`src/rtl/memory_arbiter.sv`:
```
// Two-master arbiter (instruction fetch, load/store) in front of one single-port memory.
// Data normally wins; fetch is forced through after STARVE_LIMIT consecutive data grants.
module memory_arbiter #(
  parameter int unsigned STARVE_LIMIT = 4
) (
  input  logic        clk,
  input  logic        rst_n,
  input  logic        instr_req,
  input  logic [31:0] instr_addr,
  output logic        instr_ready,
  output logic [31:0] instr_rdata,
  input  logic        data_req,
  input  logic [31:0] data_addr,
  input  logic        data_we,
  input  logic [1:0]  data_mask,
  input  logic [31:0] data_wdata,
  output logic        data_ready,
  output logic [31:0] data_rdata,
  output logic        mem_req,
  output logic [31:0] mem_addr,
  output logic        mem_we,
  output logic [1:0]  mem_mask,
  output logic [31:0] mem_wdata,
  input  logic        mem_ack,
  input  logic [31:0] mem_rdata,
  output logic        busy
);

  typedef enum logic [1:0] {
    MEM_BYTE     = 2'd0,
    MEM_HALFWORD = 2'd1,
    MEM_WORD     = 2'd2
  } memory_mask_t;

  typedef enum logic [1:0] {
    IDLE       = 2'd0,
    BUSY_INSTR = 2'd1,
    BUSY_DATA  = 2'd2
  } state_t;

  state_t       state_q;
  logic [3:0]   starve_cnt_q;
  logic         mem_req_q;
  logic [31:0]  mem_addr_q;
  logic         mem_we_q;
  memory_mask_t mem_mask_q;
  logic [31:0]  mem_wdata_q;
  logic         instr_ready_q;
  logic         data_ready_q;
  logic [31:0]  instr_rdata_q;
  logic [31:0]  data_rdata_q;

  logic starved;
  logic grant_data;
  logic grant_instr;

  assign starved     = (starve_cnt_q == 4'(STARVE_LIMIT));
  assign grant_data  = data_req && !(instr_req && starved);
  assign grant_instr = instr_req && !grant_data;

  always_ff @(posedge clk or negedge rst_n) begin
    if (!rst_n) begin
      state_q       <= IDLE;
      starve_cnt_q  <= 4'd0;
      mem_req_q     <= 1'b0;
      mem_addr_q    <= 32'd0;
      mem_we_q      <= 1'b0;
      mem_mask_q    <= MEM_BYTE;
      mem_wdata_q   <= 32'd0;
      instr_ready_q <= 1'b0;
      data_ready_q  <= 1'b0;
      instr_rdata_q <= 32'd0;
      data_rdata_q  <= 32'd0;
    end else begin
      // Ready outputs are single-cycle pulses unless re-armed below.
      instr_ready_q <= 1'b0;
      data_ready_q  <= 1'b0;
      case (state_q)
        IDLE: begin
          if (grant_data) begin
            state_q     <= BUSY_DATA;
            mem_req_q   <= 1'b1;
            mem_addr_q  <= data_addr;
            mem_we_q    <= data_we;
            mem_mask_q  <= memory_mask_t'(data_mask);
            mem_wdata_q <= data_wdata;
            if (instr_req && !starved) begin
              starve_cnt_q <= starve_cnt_q + 4'd1;
            end
          end else if (grant_instr) begin
            state_q      <= BUSY_INSTR;
            mem_req_q    <= 1'b1;
            mem_addr_q   <= instr_addr;
            mem_we_q     <= 1'b0;
            mem_mask_q   <= MEM_WORD;
            mem_wdata_q  <= 32'd0;
            starve_cnt_q <= 4'd0;
          end
        end
        BUSY_INSTR: begin
          if (mem_ack) begin
            state_q       <= IDLE;
            mem_req_q     <= 1'b0;
            instr_ready_q <= 1'b1;
            instr_rdata_q <= mem_rdata;
          end
        end
        BUSY_DATA: begin
          if (mem_ack) begin
            state_q      <= IDLE;
            mem_req_q    <= 1'b0;
            data_ready_q <= 1'b1;
            // Stores leave the last load result visible.
            if (!mem_we_q) begin
              data_rdata_q <= mem_rdata;
            end
          end
        end
        default: begin
          state_q   <= IDLE;
          mem_req_q <= 1'b0;
        end
      endcase
    end
  end

  assign instr_ready = instr_ready_q;
  assign instr_rdata = instr_rdata_q;
  assign data_ready  = data_ready_q;
  assign data_rdata  = data_rdata_q;
  assign mem_req     = mem_req_q;
  assign mem_addr    = mem_addr_q;
  assign mem_we      = mem_we_q;
  assign mem_mask    = mem_mask_q;
  assign mem_wdata   = mem_wdata_q;
  assign busy        = (state_q != IDLE);

endmodule
```
`config.mk`:
```
export PLATFORM = ihp-sg13g2
export DESIGN_NAME = memory_arbiter
export DESIGN_NICKNAME = d
export VERILOG_FILES = /design/src/rtl/memory_arbiter.sv
export SDC_FILE = /design/constraint.sdc
export NUM_CORES = 1
export LEC_CHECK = 0
export BUFFER_PORTS_ARGS = -buffer_cell sg13g2_buf_1
export CAP_MARGIN = 20
export CORE_MARGIN = 25
export CORE_UTILIZATION = 40
export DETAILED_ROUTE_END_ITERATION = 16
export GPL_ROUTABILITY_DRIVEN = 0
export PLACE_DENSITY = 0.69
export SLEW_MARGIN = 20
export SYNTH_ARGS = -nofsm -noshare
export SYNTH_HDL_FRONTEND = slang
export SYNTH_SLANG_ARGS = --single-unit
```
`constraint.sdc`:
```
create_clock -name clk -period 1.2 [get_ports clk]
set_input_delay 0.3 -clock clk [delete_from_list [all_inputs] [get_ports clk]]
set_output_delay 0.3 -clock clk [all_outputs]
set_load 0.05 [all_outputs]
```
==> results of run 1 <==
-- cell families after synthesis --
kind of cell    count (synthesis)  share of synthesized area, %
buf+inv                       132                          10.1
compound gates                 80                          8.46
mux                            64                          10.8
flops                         140                          63.7
simple gates                   96                          7.01
-- per-layer routing --
metal / part of all wire (%) / global-route usage (%) / up-vias
Metal1: - / - / 2536
Metal2: 51 / 17.6 / 2130
Metal3: 48 / 13.0 / 57
Metal4: 0.98 / 0.0870 / 2
Metal5: 0.046 / 0 / -
-- final cells by class --
class	count	share of cell area, %
Multi-Input combinational cell	240	19.3
Clock inverter	12	0.446
Clock buffer	49	10.3
Sequential cell	140	46.8
Timing Repair Buffer	349	19.3
Inverter	104	3.86
-- worst min path at each step --
| stage | from | end | slack (ps) | cells after the start |
|---|---|---|---|---|
| after floorplan | starve_cnt_q[3]$_DFFE_PN0P_ | starve_cnt_q[3]$_DFFE_PN0P_ | 290 | 2 |
| after global placement | mem_wdata[24]$_DFFE_PN0P_ | mem_wdata[24]$_DFFE_PN0P_ | 270 | 2 |
| after detailed placement | mem_wdata[2]$_DFFE_PN0P_ | mem_wdata[2]$_DFFE_PN0P_ | 270 | 2 |
| after CTS | data_wdata[2] | mem_wdata[2]$_DFFE_PN0P_ | 80 | 3 |
| after global routing | data_wdata[2] | mem_wdata[2]$_DFFE_PN0P_ | 70 | 3 |
| final | data_wdata[2] | mem_wdata[2]$_DFFE_PN0P_ | 100 | 3 |
-- through the flow --
stage,setup slack [ps],utilization [%],hold WS (ps)
6_report,85.5,55.3,104
5_1_grt,6.80,55.3,70.0
4_1_cts,16.9,55.2,77.0
3_5_place_dp,11.0,49.2,275
3_3_place_gp,32.3,49.2,270
2_1_floorplan,173,-,290
-- synthesized netlist by cell type --
master    number
nand3_1        3
nor3_2         1
or2_1          1
a21oi_1        3
nor4_1         1
buf_16         4
and2_1         1
buf_2         12
nand4_1        1
and3_2         1
a22oi_1        1
a221oi_1      32
nor2b_1        6
nor2_1        35
buf_4          6
dfrbpq_1     140
buf_8          6
a21oi_2        1
a21o_1         1
nand2b_1       3
nor2_2         2
o21ai_1       42
mux2_1        64
nand2_1       40
nand2_2        1
inv_1        104
-- flip-flops by register name (all words and copies together) (netlist names) --
name	flops
data_rdata	32
data_ready	1
instr_rdata	32
instr_ready	1
mem_addr	32
mem_mask	2
mem_req	1
mem_wdata	32
mem_we	1
starve_cnt_q	4
state_q	2
-- layout by cell type (no fill, tap or decap), types with 2 or more instances in the layout --
cell / instances
nor2_2: 2
a221oi_1: 32
nor2b_1: 6
nor2_1: 35
mux2_1: 64
buf_8: 45
buf_16: 16
buf_4: 8
buf_2: 26
nand2b_1: 3
o21ai_1: 42
dfrbpq_1: 139
buf_1: 303
a21oi_1: 3
inv_1: 116
nand2_1: 40
nand3_1: 3
-- power by group --
| group | internal [mW] | switching, mW |
|---|---|---|
| Combinational | 2.10 | 5.48 |
| Sequential | 9.37 | 0.738 |
| Clock | 3.97 | 1.66 |
-- worst register-to-register path: stages, from the launching register on --
cell	delay (ps)
dfrbpq_1	210
nor2_2	90
buf_2	110
nor2b_1	130
buf_2	140
buf_2	140
nor2_1	50
a221oi_1	80
-- what timing repair did --
action,CTS,global route
cloned,0,0
pin swaps,1,0
resized for setup,1,4
setup buffers,3,0
endpoints found under the setup margin,1,44
==> flow_summary.yaml, run 1 <==
pwr:
  irDropWorstVdd_uv: 16100
  power_density_nw_per_um2: 1590
  leakage_nw: 849
  finalPower_mw: 23.3
floorplan:
  io_pins: 271
  n_tap_cell: 0
  dieArea_um2: 45800
  core_um2: 26500
  num_rows: 43
  chipWidth_um: 214
  initial_core_util_pct: 40.6
  fp.dieH_um: 214
sta:
  rsz0062_at_grt: "false"
  max_slew_margin_pct: 89.6
  clock_skew_ps: 2.90
  period_needed_ps: 1110
  drv_slew: 0
  clock.fmax_mhz: 897
  setup_viol: 0
  fin_crit_sh_pct: 92.9
  hold_viol_final: 0
  tns_ps: 0
  worstMarginPinSlew_ps: 261
  drv_fanout: 1
logic_synthesis:
  syn_inst: 512
  avgSynthCellArea_um2: 21.0
  yosys.area.top_type: "dfrbpq_1"
  yosysSeqAreaShare_pct: 63.7
  ys_types: 26
  yosysTopAreaCellShare_pct: 63.7
  syn_nets: 648
  yosysWarnings: 1
  synth_area_um2: 10800
  ys_seq_elements: 140
  synth_area_leaders: "dfrbpq_1 (64%), mux2_1 (11%), inv_1 (5.3%), a221oi_1 (4.3%), o21ai_1 (3.5%)"
critical_path:
  worstSetupEndpointType: "output port"
  critPathMaxStageDelay_ps: 240
  start_kind: "register"
  reg2reg_depth: 7
  cp_cell_sequence: "buf_1"
  r2r_slack_ps: 120
  worstSetupStartpoint: "mem_we$_DFFE_PN0P_"
  path_max_fanout: 3
  reg2reg_from: "state_q[1]$_DFFE_PN0P_"
  cp.required_ps: 900
  cp.arrival_ps: 810
  r2r-end: "mem_addr[17]$_DFFE_PN0P_"
  crit_slowest_cell: "buf_1"
  path_delay_family: "buffers and inverters"
  path_depth: 1
  path_buf_inv: 1
  worstSetupPathType: "reg2out"
  crit_end: "mem_we"
final_layout:
  regArea_um2: 6860
  drive_gt1_share_pct: 11.4
  stdcell_area_um2: 14700
  syn_to_final_growth_pct: 36.1
  fin_nets: 1020
  fillers: 1432
  stdcell_count: 894
  multi_input_area_um2: 2830
  antenna_cells: 0
clock_tree:
  clk_pin_slew_ps: 30
  htree_levels: 5
  clk_latency_ps: 360
  numCtsBuffers: 49
  cts_max_path_buffers: 3
  cts.sinks: 140
  clockRootBuffer: "buf_8"
  cts_tree: "built"
  ctsHoldBuffers: 0
place:
  dp_cells: 830
  post_dp_cell_area_um2: 13100
  post-dp-hpwl_um: 21600
  portBuffers: 270
route:
  drt_wl_total_um: 26300
  firstDrtPassIters: 4
  wl_metal2_um: 13500
  routedWlPerCell_um: 29.4
  drc: 0
  dr_wl_metal4_um: 259
  drtIter0Drc: 215
  route.metal3.wl_um: 12500
  vias_per_cell: 5.29
  num_vias: 4725
  drtAntennaViolNets: 0
outcome:
  status: "complete, but fails checks"
  violations: "fanout limit"
global_routing:
  grt_start_max_net_pins: 17
  antenna_found_initial: 0
  grt_usage_pct: 7.55
  grt_pass1_wl_um: 38200
  grt_pass1_vias: 5187
  grt_overflow_total: 0
worst_hold_path:
  hp-class: "in2reg"
job:
  drv_cap: 0
(Power assumes the default switching activity.)
==> run 2: changes to the inputs <==
- GPL_TIMING_DRIVEN: not set -> 0
==> run 2 against run 1 <==
Against the previous run: the flow still finishes with violations (fanout limit); sequential share of layout area shrank 0.88 points; critical path depth grew 5; register-to-register slack worse by 60 ps; critical path type is now reg2reg; largest cell class unchanged.
==> flow_summary.yaml, run 2 (synthesis gave the netlist of run 1 again) <==
sta:
  tns_ps: 0
  fin_crit_sh_pct: 95.4
  period_needed_ps: 1140
  drv_fanout: 1
  hold_viol_final: 0
  max_slew_margin_pct: 89.4
  drv_slew: 0
  setup_viol: 0
  hold_ws_ps: 103
  clock.fmax_mhz: 874
  worst_slack_ps: 55.3
  clock_skew_ps: 4.09
  worstMarginPinSlew_ps: 267
  rsz0062_at_grt: "true"
route:
  routedWlPerCell_um: 29.7
  route.metal3.wl_um: 12900
  firstDrtPassIters: 4
  num_vias: 4672
  drtIter0Drc: 209
  vias_per_cell: 5.17
  drt_wl_total_um: 26800
  top_layer: "Metal4"
  wl_metal2_um: 13500
  drtAntennaViolNets: 0
  drc: 0
  dr_wl_metal4_um: 380
worst_hold_path:
  hp-class: "in2reg"
  hold_depth: 3
final_layout:
  antenna_cells: 0
  layout_commonest_cell: "buf_1"
  multi_input_area_um2: 2830
  regArea_um2: 6870
  drive_gt1_share_pct: 12.8
  fin_nets: 1029
  syn_to_final_growth_pct: 38.8
  utilization_pct: 56.4
  fillers: 1412
  final_cell_mix: "buf_1 (303), dfrbpq_1 (135), inv_1 (115), mux2_1 (64), buf_8 (48)"
critical_path:
  cp.required_ps: 1440
  critPathMostFrequentCell: "buf_8"
  worstSetupPathType: "reg2reg"
  path_depth: 6
  path_max_fanout: 8
  start_kind: "register"
  cp.arrival_ps: 1390
  cp_cell_sequence: "nand2b_1, nor3_2, buf_8, buf_8, buf_2, mux2_1"
  path_buf_inv: 3
  path_delay_family: "buffers and inverters"
  critPathMaxStageDelay_ps: 200
  reg2reg_depth: 6
  worstSetupEndpointType: "register"
  crit_slowest_cell: "dfrbpq_2"
floorplan:
  chipWidth_um: 214
  dieArea_um2: 45800
  io_pins: 271
  fp.dieH_um: 214
  initial_core_util_pct: 40.6
  core_um2: 26500
  num_rows: 43
  n_tap_cell: 0
global_routing:
  grt_pass1_vias: 5100
  grt_start_max_net_pins: 17
  antenna_found_initial: 0
  grt_pass1_wl_um: 38800
  grt_overflow_total: 0
  grt_usage_pct: 7.74
clock_tree:
  cts_tree: "built"
  numCtsBuffers: 49
  htree_levels: 5
  cts.sinks: 140
  clk_latency_ps: 360
  ctsHoldBuffers: 0
  cts_max_path_buffers: 3
  clockRootBuffer: "buf_8"
  clk_pin_slew_ps: 30
outcome:
  status: "complete, but fails checks"
  violations: "fanout limit"
pwr:
  power_density_nw_per_um2: 1580
  leakage_nw: 842
  finalPower_mw: 23.7
  irDropWorstVdd_uv: 15500
job:
  drv_cap: 0
place:
  portBuffers: 269
  post-dp-hpwl_um: 21500
  dp_slack_ps: -355
==> run 2: cell count changes in the layout (fill, tap and decap cells not counted) <==
| cell | before | now |
|---|---|---|
| dfrbpq_2 | 1 | 5 |
| dfrbpq_1 | 139 | 135 |
| buf_2 | 26 | 25 |
| buf_16 | 16 | 20 |
| inv_2 | 0 | 1 |
| inv_1 | 116 | 115 |
| buf_8 | 45 | 48 |
| buf_4 | 8 | 11 |
==> run 2: layout make-up <==
class	count	share of cell area, %
repair buffers	330	17.4
inverters	104	3.80
plain buffers	28	3.51
clock buffers	49	10.1
multi-input cells	240	18.9
flip-flops and latches	140	45.9
clock inverters	12	0.437
==> run 2: worst paths after layout <==
path | from | to | slack, ps
worst max-delay path | state_q[0]$_DFFE_PN0P_ | data_rdata[21]$_DFFE_PN0P_ | 60
max in group asynchronous | rst_n | mem_addr[15]$_DFFE_PN0P_ | 160
worst min register to register | mem_wdata[8]$_DFFE_PN0P_ | mem_wdata[8]$_DFFE_PN0P_ | 280
worst min-delay path | data_wdata[1] | mem_wdata[1]$_DFFE_PN0P_ | 100
min in group asynchronous | rst_n | instr_rdata[31]$_DFFE_PN0P_ | 480
worst max register to register | state_q[0]$_DFFE_PN0P_ | data_rdata[21]$_DFFE_PN0P_ | 60
==> run 2: worst min-delay path, cell delays in order <==
cell	delay, ps
buf_1	50
inv_1	30
o21ai_1	50
==> run 2: repair_timing <==
item	CTS	global route
gates cloned	0	0
pin swaps	7	13
setup buffers	7	6
resized for setup	21	27
setup endpoints to repair	98	107
==> run 2: report_power, final <==
part / switching (mW) / internal, mW / total (mW)
registers: 0.717 / 9.38 / 10.1
logic: 5.56 / 2.38 / 7.94
clock network: 1.66 / 3.98 / 5.63
==> run 2: metrics by stage <==
| step | instances | instance area, µm² |
|---|---|---|
| 2_1_floorplan | 512 | 10800 |
| 4_1_cts | 897 | 14800 |
| 6_report | 903 | 15000 |
| 5_1_grt | 903 | 15000 |
| 3_3_place_gp | 781 | 12700 |
| 3_5_place_dp | 829 | 13100 |
==> run 2: routing by layer <==
| metal | vias to the layer above | track usage [%] |
|---|---|---|
| Metal5 | - | 0 |
| Metal4 | 0 | 0.222 |
| Metal3 | 49 | 13.3 |
| Metal2 | 2062 | 17.9 |
| Metal1 | 2561 | - |
